The PDK used here is IHP SG13G2 with a modified .lib file: the timing, capacitance and power values were changed, while the .lef, .gds and wire RC files are unchanged. All results below are for the modified .lib, and differ from what the original PDK gives.

### config.mk
export PLATFORM = ihp-sg13g2
export DESIGN_NAME = uart_receiver
export DESIGN_NICKNAME = d
export VERILOG_FILES = /design/src/rtl/uart_receiver.sv
export SDC_FILE = /design/constraint.sdc
export NUM_CORES = 1
export LEC_CHECK = 0
export BUFFER_PORTS_ARGS = -buffer_cell sg13g2_buf_2
export CAP_MARGIN = 40
export CORE_UTILIZATION = 55
export DETAILED_ROUTE_END_ITERATION = 10
export LIB_FILES = /design/modified/sg13g2_stdcell_typ_1p20V_25C.lib
export PLACE_DENSITY_LB_ADDON = 0.25
export SYNTH_ARGS = -nofsm -noshare
export SYNTH_HDL_FRONTEND = slang
export SYNTH_SLANG_ARGS = --single-unit
### constraint.sdc
create_clock -name clk -period 2.21 [get_ports clk]
set_clock_uncertainty 0.15 [all_clocks]
set_input_delay 0.5525 -clock clk [delete_from_list [all_inputs] [get_ports clk]]
set_output_delay 0.5525 -clock clk [all_outputs]
set_load 0.01 [all_outputs]
### src/rtl/uart_receiver.sv
// 8N1 UART receiver with 2-flop synchronizer and tick-rate majority filter; optional idle detect via UART_RX_IDLE_DETECT_EN.
// Latency: byte strobe one clk after the mid-stop-bit baudtick (~80 ticks after the start edge).
// Backpressure: none; rx_data_ready is a one-clk strobe and rx_data holds until the next good byte.
module uart_receiver #(
    parameter int OVERSAMPLE = 8,
    parameter int DATABITS   = 8,
    parameter int IDLEBITS   = 10
) (
    input  logic                clk,
    input  logic                rst,
    input  logic                baudtick,
    input  logic                rxd,
    output logic [DATABITS-1:0] rx_data,
    output logic                rx_data_ready,
    output logic                rx_framing_error,
    output logic                rx_busy,
    output logic                rx_idle,
    output logic                rx_endofpacket
);

    localparam int TW = $clog2(OVERSAMPLE);
    localparam int BW = $clog2(DATABITS + 1);

    typedef enum logic [1:0] {IDLE, START, DATA, STOP} state_t;

    generate
        if (OVERSAMPLE < 4 || (OVERSAMPLE & (OVERSAMPLE - 1)) != 0 || IDLEBITS < 1 || DATABITS < 1) begin : g_bad_param
            $error("uart_receiver: illegal parameter set");
        end
    endgenerate

    logic                sync1, sync2;
    logic [1:0]          filt_cnt, filt_nxt;
    logic                rx_bit;
    state_t              state, state_nxt;
    logic [TW-1:0]       tickcnt, tick_nxt;
    logic [BW-1:0]       bitcnt, bit_nxt;
    logic [DATABITS-1:0] shift, shift_nxt;
    logic                good, ferr;

    always_ff @(posedge clk or posedge rst) begin
        if (rst) begin
            sync1 <= 1'b1;
            sync2 <= 1'b1;
        end else begin
            sync1 <= rxd;
            sync2 <= sync1;
        end
    end

    always_comb begin
        filt_nxt = filt_cnt;
        if (sync2 && filt_cnt != 2'd3)
            filt_nxt = filt_cnt + 2'd1;
        else if (!sync2 && filt_cnt != 2'd0)
            filt_nxt = filt_cnt - 2'd1;
    end

    // rx_bit only flips at the saturation points, so short glitches are absorbed
    always_ff @(posedge clk or posedge rst) begin
        if (rst) begin
            filt_cnt <= 2'd0;
            rx_bit   <= 1'b1;
        end else if (baudtick) begin
            filt_cnt <= filt_nxt;
            if (filt_nxt == 2'd3)
                rx_bit <= 1'b1;
            else if (filt_nxt == 2'd0)
                rx_bit <= 1'b0;
        end
    end

    always_comb begin
        state_nxt = state;
        tick_nxt  = tickcnt;
        bit_nxt   = bitcnt;
        shift_nxt = shift;
        good      = 1'b0;
        ferr      = 1'b0;
        if (baudtick) begin
            case (state)
                IDLE: begin
                    if (!rx_bit) begin
                        state_nxt = START;
                        tick_nxt  = '0;
                    end
                end
                START: begin
                    if (tickcnt == TW'(OVERSAMPLE / 2 - 1)) begin
                        tick_nxt = '0;
                        bit_nxt  = '0;
                        state_nxt = rx_bit ? IDLE : DATA;
                    end else begin
                        tick_nxt = tickcnt + TW'(1);
                    end
                end
                DATA: begin
                    tick_nxt = tickcnt + TW'(1);
                    if (tickcnt == TW'(OVERSAMPLE - 1)) begin
                        shift_nxt = {rx_bit, shift[DATABITS-1:1]};
                        bit_nxt   = bitcnt + BW'(1);
                        if (bitcnt == BW'(DATABITS - 1))
                            state_nxt = STOP;
                    end
                end
                STOP: begin
                    tick_nxt = tickcnt + TW'(1);
                    // leave at mid stop bit so an immediately following start edge is caught
                    if (tickcnt == TW'(OVERSAMPLE - 1)) begin
                        state_nxt = IDLE;
                        good      = rx_bit;
                        ferr      = !rx_bit;
                    end
                end
                default: state_nxt = IDLE;
            endcase
        end
    end

    always_ff @(posedge clk or posedge rst) begin
        if (rst) begin
            state            <= IDLE;
            tickcnt          <= '0;
            bitcnt           <= '0;
            shift            <= '0;
            rx_data          <= '0;
            rx_data_ready    <= 1'b0;
            rx_framing_error <= 1'b0;
        end else begin
            state            <= state_nxt;
            tickcnt          <= tick_nxt;
            bitcnt           <= bit_nxt;
            shift            <= shift_nxt;
            rx_data_ready    <= good;
            rx_framing_error <= ferr;
            if (good)
                rx_data <= shift;
        end
    end

    assign rx_busy = (state != IDLE);

`ifdef UART_RX_IDLE_DETECT_EN
    localparam int IDLEMAX = IDLEBITS * OVERSAMPLE;
    localparam int IW      = $clog2(IDLEMAX + 1);

    logic [IW-1:0] idlecnt, idle_nxt;
    logic          got_byte;
    logic          idle_rise;

    always_comb begin
        idle_nxt = idlecnt;
        if (baudtick && state == IDLE) begin
            if (!rx_bit)
                idle_nxt = '0;
            else if (idlecnt != IW'(IDLEMAX))
                idle_nxt = idlecnt + IW'(1);
        end
    end

    assign idle_rise = (idle_nxt == IW'(IDLEMAX)) && !rx_idle;

    // end-of-packet only fires if a good byte landed since the last idle period
    always_ff @(posedge clk or posedge rst) begin
        if (rst) begin
            idlecnt        <= '0;
            rx_idle        <= 1'b0;
            rx_endofpacket <= 1'b0;
            got_byte       <= 1'b0;
        end else begin
            idlecnt        <= idle_nxt;
            rx_idle        <= (idle_nxt == IW'(IDLEMAX));
            rx_endofpacket <= idle_rise && got_byte;
            if (idle_rise)
                got_byte <= 1'b0;
            else if (good)
                got_byte <= 1'b1;
        end
    end
`else
    assign rx_idle        = 1'b0;
    assign rx_endofpacket = 1'b0;
`endif

endmodule

### ihp-sg13g2_excerpts/config.mk
# Some lines of ihp-sg13g2/config.mk
# The design's config.mk overrides what is set with ?=.
export DONT_USE_CELLS += \
sg13g2_lgcp_1 \
sg13g2_sighold \
sg13g2_slgcp_1 \
sg13g2_dfrbp_2
export MIN_ROUTING_LAYER    ?= Metal2
export MAX_ROUTING_LAYER    ?= Metal5
### ihp-sg13g2_excerpts/tech.lef
# Some lines of ihp-sg13g2/lef/sg13g2_tech.lef
LAYER Metal2
  TYPE ROUTING ;
  DIRECTION VERTICAL ;
  PITCH 0.48 ;
  WIDTH 0.20 ;
END Metal2
LAYER Metal3
  TYPE ROUTING ;
  DIRECTION HORIZONTAL ;
  PITCH 0.42 ;
  WIDTH 0.20 ;
END Metal3
LAYER Metal4
  TYPE ROUTING ;
  DIRECTION VERTICAL ;
  PITCH 0.48 ;
  WIDTH 0.20 ;
END Metal4
LAYER Metal5
  TYPE ROUTING ;
  DIRECTION HORIZONTAL ;
  PITCH 0.42 ;
  WIDTH 0.20 ;
END Metal5
# Some lines of ihp-sg13g2/lef/sg13g2_stdcell.lef
SITE CoreSite
  CLASS CORE ;
  SIZE 0.48 BY 3.78 ;
END CoreSite
### ihp-sg13g2_excerpts/setRC.tcl
# Some lines of ihp-sg13g2/setRC.tcl
# Resistance in kohm and capacitance in pF, per um of wire. Final timing uses extracted values instead.
set_layer_rc -layer Metal2 -resistance 2.53519E-03 -capacitance 1.69121E-04
set_layer_rc -layer Metal3 -resistance 1.54329E-03 -capacitance 1.82832E-04
set_layer_rc -layer Metal4 -resistance 6.31424E-04 -capacitance 1.66454E-04
set_layer_rc -layer Metal5 -resistance 6.84051E-04 -capacitance 8.57431E-05
set_wire_rc -signal -resistance 2.07259E-03 -capacitance 1.73072E-04
set_wire_rc -clock -resistance 2.48603E-03 -capacitance 1.44812E-04
### ihp-sg13g2_excerpts/modified/cells.lib
/* modified .lib: these are not the original PDK's values */
/* Excerpt of the modified library that the flow read. Cells: for some kinds of gate, the type with
   the most instances after synthesis. It also covers part of the worst setup path after synthesis.
   Delay tables are given for some arcs of that path, cut to the rows and columns near its slews and
   loads. Where several tables fit an arc's edges, the slowest sets its delay; tables that set no
   delay on this path are left out. Further tables are examples, with their first few index points
   only. Other cells, attributes and tables are omitted. */
/* /design/modified/sg13g2_stdcell_typ_1p20V_25C.lib (modified) */
library (sg13g2_stdcell_typ_1p20V_25C) {
  delay_model : table_lookup;
  capacitive_load_unit (1,pf);
  leakage_power_unit : "1pW";
  time_unit : "1ns";
  voltage_unit : "1V";
  nom_voltage : 1.2;
  power_lut_template (POWER_7x7ds1) {
    variable_1 : input_transition_time;
    variable_2 : total_output_net_capacitance;
  }
  lu_table_template (TIMING_DELAY_7x7ds1) {
    variable_1 : input_net_transition;
    variable_2 : total_output_net_capacitance;
  }
  power_lut_template (passive_POWER_7x1ds1) {
    variable_1 : input_transition_time;
  }
  cell (sg13g2_a21oi_1) {
    area : 9.072;
    cell_leakage_power : 77.8444;
    pin (Y) {
      direction : "output";
      function : "!((A1*A2)+B1)";
      timing () {
        related_pin : "A1";
        timing_sense : negative_unate;
        timing_type : combinational;
        cell_rise (TIMING_DELAY_7x7ds1) {
          index_1 ("0.0186, 0.0966, 0.174");
          index_2 ("0.001, 0.0234");
          values ( \
            "0.0318989, 0.121518", \
            "0.0494005, 0.14359", \
            "0.0589809, 0.162147" \
          );
        }
      }
    }
    pin (A1) {
      direction : "input";
      capacitance : 0.00298378;
    }
    pin (A2) {
      direction : "input";
      capacitance : 0.003019;
    }
    pin (B1) {
      direction : "input";
      capacitance : 0.00284951;
    }
  }
  cell (sg13g2_and2_1) {
    area : 9.072;
    cell_leakage_power : 180.269;
    pin (X) {
      direction : "output";
      function : "(A*B)";
    }
    pin (A) {
      direction : "input";
      capacitance : 0.00310192;
    }
    pin (B) {
      direction : "input";
      capacitance : 0.00309407;
    }
  }
  cell (sg13g2_and3_2) {
    area : 12.7008;
    pin (X) {
      direction : "output";
      function : "(A*B*C)";
      timing () {
        related_pin : "A";
        timing_sense : positive_unate;
        timing_type : combinational;
        cell_rise (TIMING_DELAY_7x7ds1) {
          index_1 ("0.0186, 0.0966");
          index_2 ("0.001, 0.0468");
          values ( \
            "0.0829237, 0.148473", \
            "0.108548, 0.17459" \
          );
        }
      }
    }
    pin (A) {
      direction : "input";
      capacitance : 0.00311644;
    }
    pin (B) {
      direction : "input";
      capacitance : 0.00307923;
    }
    pin (C) {
      direction : "input";
      capacitance : 0.00308396;
    }
  }
  cell (sg13g2_buf_8) {
    area : 23.5872;
    cell_leakage_power : 526.444;
    pin (X) {
      direction : "output";
      function : "A";
      timing () {
        related_pin : "A";
        timing_sense : positive_unate;
        timing_type : combinational;
        cell_rise (TIMING_DELAY_7x7ds1) {
          index_1 ("0.0186, 0.0966, 0.174");
          index_2 ("0.001, 0.1872, 0.312");
          values ( \
            "0.0497247, 0.114553, 0.153594", \
            "0.0833739, 0.149249, 0.188158", \
            "0.105266, 0.172888, 0.211713" \
          );
        }
      }
    }
    pin (A) {
      direction : "input";
      capacitance : 0.00976499;
    }
  }
  cell (sg13g2_dfrbpq_1) {
    area : 48.9888;
    cell_leakage_power : 459.464;
    pin (Q) {
      direction : "output";
      function : "IQ";
      timing () {
        related_pin : "CLK";
        timing_sense : non_unate;
        timing_type : rising_edge;
        cell_rise (TIMING_DELAY_7x7ds1) {
          index_1 ("0.0186, 0.0966, 0.174");
          index_2 ("0.001, 0.0234, 0.039");
          values ( \
            "0.12505, 0.177245, 0.211898", \
            "0.155106, 0.207762, 0.242507", \
            "0.175642, 0.2282, 0.262937" \
          );
        }
      }
    }
    pin (CLK) {
      direction : "input";
      capacitance : 0.00398834;
      internal_power () {
        rise_power (passive_POWER_7x1ds1) {
          index_1 ("0.0186, 0.0966, 0.174");
          values ( \
            "0.0079537, 0.00767556, 0.00769457" \
          );
        }
      }
    }
    pin (D) {
      direction : "input";
      capacitance : 0.00204425;
    }
    pin (RESET_B) {
      direction : "input";
      capacitance : 0.00732479;
    }
    ff (IQ,IQN) {
      clear : "RESET_B'";
      clocked_on : "CLK";
      next_state : "D";
    }
  }
  cell (sg13g2_inv_1) {
    area : 5.4432;
    cell_leakage_power : 50.4026;
    pin (Y) {
      direction : "output";
      function : "!(A)";
      timing () {
        related_pin : "A";
        timing_sense : negative_unate;
        timing_type : combinational;
        cell_rise (TIMING_DELAY_7x7ds1) {
          index_1 ("0.0186, 0.0966");
          index_2 ("0.001, 0.0234");
          values ( \
            "0.0217986, 0.0899907", \
            "0.0422234, 0.135022" \
          );
        }
      }
    }
    pin (A) {
      direction : "input";
      capacitance : 0.00335492;
    }
  }
  cell (sg13g2_mux2_1) {
    area : 18.144;
    cell_leakage_power : 187.218;
    pin (X) {
      direction : "output";
      function : "(!S*A0)+(S*A1)";
      timing () {
        related_pin : "S";
        timing_sense : negative_unate;
        timing_type : combinational;
        when : "(A0 * !A1)";
        cell_fall (TIMING_DELAY_7x7ds1) {
          index_1 ("0.174, 0.3294, 0.6408");
          index_2 ("0.001, 0.0234, 0.039");
          values ( \
            "0.23965, 0.32135, 0.366483", \
            "0.27749, 0.359306, 0.404316", \
            "0.332837, 0.414683, 0.459811" \
          );
        }
      }
      internal_power () {
        related_pin : "S";
        rise_power (POWER_7x7ds1) {
          index_1 ("0.0186, 0.0966");
          index_2 ("0.001, 0.0234, 0.039");
          values ( \
            "0.00707988, 0.00737675, 0.0073982", \
            "0.00700864, 0.00729045, 0.007336" \
          );
        }
      }
    }
    pin (A0) {
      direction : "input";
      capacitance : 0.00347569;
    }
    pin (A1) {
      direction : "input";
      capacitance : 0.00360576;
    }
    pin (S) {
      direction : "input";
      capacitance : 0.00631289;
    }
  }
  cell (sg13g2_nand2_1) {
    area : 7.2576;
    cell_leakage_power : 67.4338;
    pin (Y) {
      direction : "output";
      function : "!(A*B)";
    }
    pin (A) {
      direction : "input";
      capacitance : 0.00279935;
    }
    pin (B) {
      direction : "input";
      capacitance : 0.00288878;
    }
  }
  cell (sg13g2_nand4_1) {
    area : 10.8864;
    pin (Y) {
      direction : "output";
      function : "!(A*B*C*D)";
      timing () {
        related_pin : "D";
        timing_sense : negative_unate;
        timing_type : combinational;
        cell_fall (TIMING_DELAY_7x7ds1) {
          index_1 ("0.0186, 0.0966");
          index_2 ("0.001, 0.0234, 0.039");
          values ( \
            "0.0580694, 0.182623, 0.268407", \
            "0.0761558, 0.202989, 0.289026" \
          );
        }
      }
    }
    pin (A) {
      direction : "input";
      capacitance : 0.0027849;
    }
    pin (B) {
      direction : "input";
      capacitance : 0.00292003;
    }
    pin (C) {
      direction : "input";
      capacitance : 0.0029382;
    }
    pin (D) {
      direction : "input";
      capacitance : 0.00290936;
    }
  }
  cell (sg13g2_nor2_1) {
    area : 7.2576;
    cell_leakage_power : 100.337;
    pin (Y) {
      direction : "output";
      function : "!(A+B)";
    }
    pin (A) {
      direction : "input";
      capacitance : 0.00398329;
    }
    pin (B) {
      direction : "input";
      capacitance : 0.00382397;
    }
  }
  cell (sg13g2_nor2_2) {
    area : 10.8864;
    pin (Y) {
      direction : "output";
      function : "!(A+B)";
      timing () {
        related_pin : "B";
        timing_sense : negative_unate;
        timing_type : combinational;
        cell_rise (TIMING_DELAY_7x7ds1) {
          index_1 ("0.0966, 0.174");
          index_2 ("0.039, 0.0648, 0.108");
          values ( \
            "0.190721, 0.270549, 0.403237", \
            "0.225171, 0.307198, 0.440287" \
          );
        }
      }
    }
    pin (A) {
      direction : "input";
      capacitance : 0.00760235;
    }
    pin (B) {
      direction : "input";
      capacitance : 0.00734166;
    }
  }
  cell (sg13g2_o21ai_1) {
    area : 9.072;
    cell_leakage_power : 149.435;
    pin (Y) {
      direction : "output";
      function : "!((A1+A2)*B1)";
      timing () {
        related_pin : "A1";
        timing_sense : negative_unate;
        timing_type : combinational;
        cell_rise (TIMING_DELAY_7x7ds1) {
          index_1 ("0.0186, 0.0966, 0.174");
          index_2 ("0.001, 0.0234");
          values ( \
            "0.0808782, 0.270589", \
            "0.115371, 0.309799", \
            "0.1378, 0.343356" \
          );
        }
      }
      internal_power () {
        related_pin : "B1";
        rise_power (POWER_7x7ds1) {
          index_1 ("0.0186, 0.0966");
          index_2 ("0.001, 0.0234, 0.039");
          values ( \
            "0.00131187, 0.00170969, 0.00170378", \
            "0.00119306, 0.00152686, 0.00155704" \
          );
        }
      }
    }
    pin (A1) {
      direction : "input";
      capacitance : 0.00485503;
    }
    pin (A2) {
      direction : "input";
      capacitance : 0.00481046;
    }
    pin (B1) {
      direction : "input";
      capacitance : 0.00462187;
    }
  }
  cell (sg13g2_or3_1) {
    area : 12.7008;
    cell_leakage_power : 103.635;
    pin (X) {
      direction : "output";
      function : "(A+B+C)";
      timing () {
        related_pin : "A";
        timing_sense : positive_unate;
        timing_type : combinational;
        cell_rise (TIMING_DELAY_7x7ds1) {
          index_1 ("0.0186, 0.0966, 0.174");
          index_2 ("0.001, 0.0234, 0.039");
          values ( \
            "0.065202, 0.133519, 0.177666", \
            "0.106496, 0.175212, 0.219318", \
            "0.134571, 0.20439, 0.248458" \
          );
        }
      }
    }
    pin (A) {
      direction : "input";
      capacitance : 0.00383946;
    }
    pin (B) {
      direction : "input";
      capacitance : 0.00374089;
    }
    pin (C) {
      direction : "input";
      capacitance : 0.00355656;
    }
  }
  cell (sg13g2_tielo) {
    area : 7.2576;
    cell_leakage_power : 54.9556;
    pin (L_LO) {
      direction : "output";
      function : "0";
    }
  }
}
The following results are with the modified .lib, not the original.
* Cells and area after synthesis, for the excerpt's cell types
** Cells by type
- dfrbpq_1 :: number 32, area of all instances 1567.6 um2
- mux2_1 :: number 21, area of all instances 381.0 um2
- o21ai_1 :: number 11, area of all instances 99.8 um2
- nand2_1 :: number 9, area of all instances 65.3 um2
- inv_1 :: number 9, area of all instances 49.0 um2
- a21oi_1 :: number 5, area of all instances 45.4 um2
- nor2_1 :: number 5, area of all instances 36.3 um2
- buf_8 :: number 3, area of all instances 70.8 um2
- and2_1 :: number 3, area of all instances 27.2 um2
- and3_2 :: number 1, area of all instances 12.7 um2
- or3_1 :: number 1, area of all instances 12.7 um2
- nand4_1 :: number 1, area of all instances 10.9 um2
- nor2_2 :: number 1, area of all instances 10.9 um2
- tielo :: number 1, area of all instances 7.3 um2
- types not in the excerpt (13) :: number 23, area of all instances 254.0 um2
- total :: number 126, area of all instances 2650.8 um2

* Slew, load and delay along the worst setup path after synthesis
OpenSTA, ideal clock, no wires.
** Start of the path
- Path kind :: input-to-reg
- Arrival at the input port :: 0.5525 ns
** Arcs
- and3_2 :: timing arc A to X, transitions rise to rise, slew at the input 0.0000 ns, load capacitance 0.0214 pF, cell delay 0.1059 ns
- nand4_1 :: timing arc D to Y, transitions rise to fall, slew at the input 0.0512 ns, load capacitance 0.0109 pF, cell delay 0.1210 ns
- nor2_2 :: timing arc B to Y, transitions fall to rise, slew at the input 0.1081 ns, load capacitance 0.0530 pF, cell delay 0.2393 ns
- mux2_1 :: timing arc S to X, transitions rise to fall, slew at the input 0.2501 ns, load capacitance 0.0021 pF, cell delay 0.2620 ns
** At the end point
- Data arrival time :: 1.2808 ns
- Required time :: 1.9598 ns
- Setup slack :: 0.6790 ns

The following results are with the modified .lib, not the original.
==> results by group <==
Place
  • Detailed placement HPWL: 2660 µm
  • PortBufs: 14
  • Cell area after placement: ~0.0028 mm²
  • RD Place Congestion: roughly 0.45
  • Cell count after placement: ~150

Global routing
  • Initial antenna violation count: 0
  • Gr ovfl total: 0
  • Global-route wire length before repair: roughly 6100 µm
  • Largest net degree at the start of global routing: 9
  • Vias in the first global route: just under 1000
  • GRT Util Overall: 5.25%

Finish
  • Layout cell share with drive strength beyond 1: between 10% and 20%
  • Antenna diode count: 0
  • Final Net Count: 160
  • Fill cell count: between 200 and 250
  • Fin area: between 0.002 and 0.003 mm²
  • Non-filler cells, final: around 150
  • Area added between synthesis and finish: 7.32%

Flow run
  • Max-cap violations: 0

Detailed routing
  • Top Layer Used: Metal4
  • DR vias: ~930
  • Remaining DRCs: 0
  • Vias per cell: between 6 and 7
  • WL Metal2: around 1800 µm
  • Drt wl/cell: 22.9 µm
  • DR iter-0 viols: 63
  • WL Metal3: about 1600 µm
  • Metal4 wire len: 73 µm
  • Drt total wl: roughly 3500 µm
  • DRT Pass-1 Iters: 4
  • DRT antenna net count: 0

Yosys
  • Avg Inst Size Synth: around 21 µm²
  • Library cells used by synthesis: 27
  • Cell Area, Synth: ~0.0027 mm²
  • Yosys reg bits: 32
  • Cells after Synth: ~130
  • Sequential area share after synthesis: between 50 and 60%
  • Synthesis Warnings: 1

Floorplan
  • Cell row count: 17
  • DIE AREA: roughly 0.011 mm²
  • Die Y: ~100 µm
  • Tap cells: 0
  • Io pins: 17
  • Core Box Area: around 0.0044 mm²
  • Initial Util: between 50% and 60%
  • Width of the die: approximately 100 µm

Setup path
  • Critical Path End Type: flip-flop
  • Max stage delay on crit path: 0.23 ns
  • Largest fanout on the critical path: 7
  • CP top delay family: simple AND/OR/NAND/NOR gates
  • WP data required: 2.17 ns
  • Startpoint Class: input pin
  • Critical path type: in -> reg
  • Critical path buffers and inverters: 2
  • CP arrival: between 1.5 and 2 ns
  • CP max stage cell: nor2_2
  • Worst-path cell chain: buf_2, and3_2, nand4_1, nor2_2, buf_1, mux2_1

Clock network
  • Post_cts resized: 0
  • Post-CTS Setup Inserts: 0
  • Clock Latency Late Sink: 0.21 ns
  • Number of buffers created by CTS: 9
  • CTS tree: done
  • Reg clk slew, reported paths: about 0.05 ns
  • CTS root buffer: buf_2
  • CTS H-tree lvls: 3
  • CTS sink count: 32
  • CTS Buffer Depth: 2
  • CTS Hold Bufs: 0

Pwr
  • Pwr Density: 398 mW/mm²
  • Pwr Total: roughly 1100 µW
  • P_leak: between 0.1 and 0.15 µW
  • Worst vdd ir: roughly 2.5 mV

STA
  • Worst-margin pin slew: around 0.27 ns
  • Finish-stage setup viols: 0
  • Final Cycle Share: between 70% and 80%
  • Worst slew margin: 89.0%
  • Final hold violations: 0
  • Max-fanout violation count: 0
  • Max frequency: ~0.64 GHz
  • Minimum clock period: 1.56 ns
  • Final Max Tran Viols: 0
  • Unrepaired setup endpoints after global routing: false
  • Final TNS setup: 0 ns

Run status
  • Status: completed

Hold path
  • Hold Path Class: reg -> reg
-- sequential cells by signal, summed over array words and instances, names as in the netlist --
signal,cells
tickcnt,3
filt_cnt,2
bitcnt,4
rx_framing_error,1
sync1,1
rx_bit,1
sync2,1
rx_data_ready,1
rx_data,8
state,2
shift,8
-- final cells by class --
class | instances | area, µm² | area share, %
Clock buffer | 9 | 81.6 | 2.87
Tie cell | 2 | 14.5 | 0.510
Timing Repair Buffer | 24 | 200 | 7.02
Inverter | 9 | 49.0 | 1.72
Multi-Input combinational cell | 78 | 933 | 32.8
Sequential cell | 32 | 1570 | 55.1
-- per-stage QoR --
| step | hold WS [ns] | utilization, % | setup WS [ns] |
|---|---|---|---|
| finish | 0.0137 | 64.1 | 0.655 |
| global route | 0.0187 | 64.1 | 0.591 |
| CTS | 0.0125 | 64.1 | 0.662 |
| detailed placement | -0.00166 | 62.2 | 0.429 |
| global placement | -0.00198 | 62.2 | 0.479 |
| floorplan | -0.00234 | - | 0.518 |
-- power by group --
group	total, µW	switching [µW]	internal [µW]
combinational	241	146	94.9
sequential	666	42.5	623
clock	224	148	75.6
total	1130	337	794
-- synthesized netlist by cell type, drive strengths merged --
library cell  count  area share, %
and4              1           0.55
mux2             23             16
o21ai            11            3.8
nand3             5            1.7
buf               6            3.6
nand4             1           0.41
nand3b            1           0.48
a21oi             5            1.7
and3              3            1.4
nor3              1           0.34
nor2              6            1.8
nor2b             3            1.0
dfrbpq           32             59
inv               9            1.8
or3               1           0.48
nand2b            2           0.68
nor4              1           0.41
and2              3            1.0
a21o              1           0.48
nand2             9            2.5
a221oi            1           0.55
tielo             1           0.27
-- cells by family (layout without fill, tap and decap cells) --
logic type	after synthesis	in the layout	synth area share (%)
muxes	23	23	15.9
buffers and inverters	15	42	5.41
and+or+nand+nor	37	37	12.8
AOI/OAI and AO/OA	18	18	6.50
DFF	32	32	59.1
other	1	2	0.274
-- cells in the final DEF, fill, tap and decap left out, types with 3 or more instances in the layout --
cell and n:
dfrbpq_1 32, o21ai_1 11, and2_1 3, nand3_1 5, mux2_1 21, buf_1 10
nor2b_1 3, buf_2 23, nor2_1 5, a21oi_1 5, inv_1 9, nand2_1 9
-- metal layers --
| metal | vias up | global-route usage (%) |
|---|---|---|
| Metal5 | - | 0 |
| Metal4 | 0 | 0 |
| Metal3 | 16 | 8.31 |
| Metal2 | 402 | 13.3 |
| Metal1 | 513 | - |
-- path summary, 6_finish.rpt --
| check | start | endpoint | slack (ns) | cells after the start |
|---|---|---|---|---|
| max | baudtick | rx_data[1]$_DFFE_PP0P_ | 0.65 | 6 |
| min | sync1$_DFF_PP1_ | sync2$_DFF_PP1_ | 0.01 | 0 |
| max reg2reg | tickcnt[0]$_DFFE_PP0P_ | rx_data[1]$_DFFE_PP0P_ | 0.85 | 5 |
| min reg2reg | sync1$_DFF_PP1_ | sync2$_DFF_PP1_ | 0.01 | 0 |
| max in group asynchronous | rst | state[1]$_DFFE_PP0P_ | 1.01 | 4 |
| min in group asynchronous | rst | rx_data[4]$_DFFE_PP0P_ | 0.45 | 2 |
Note: power is estimated with default switching activity, not from simulation.
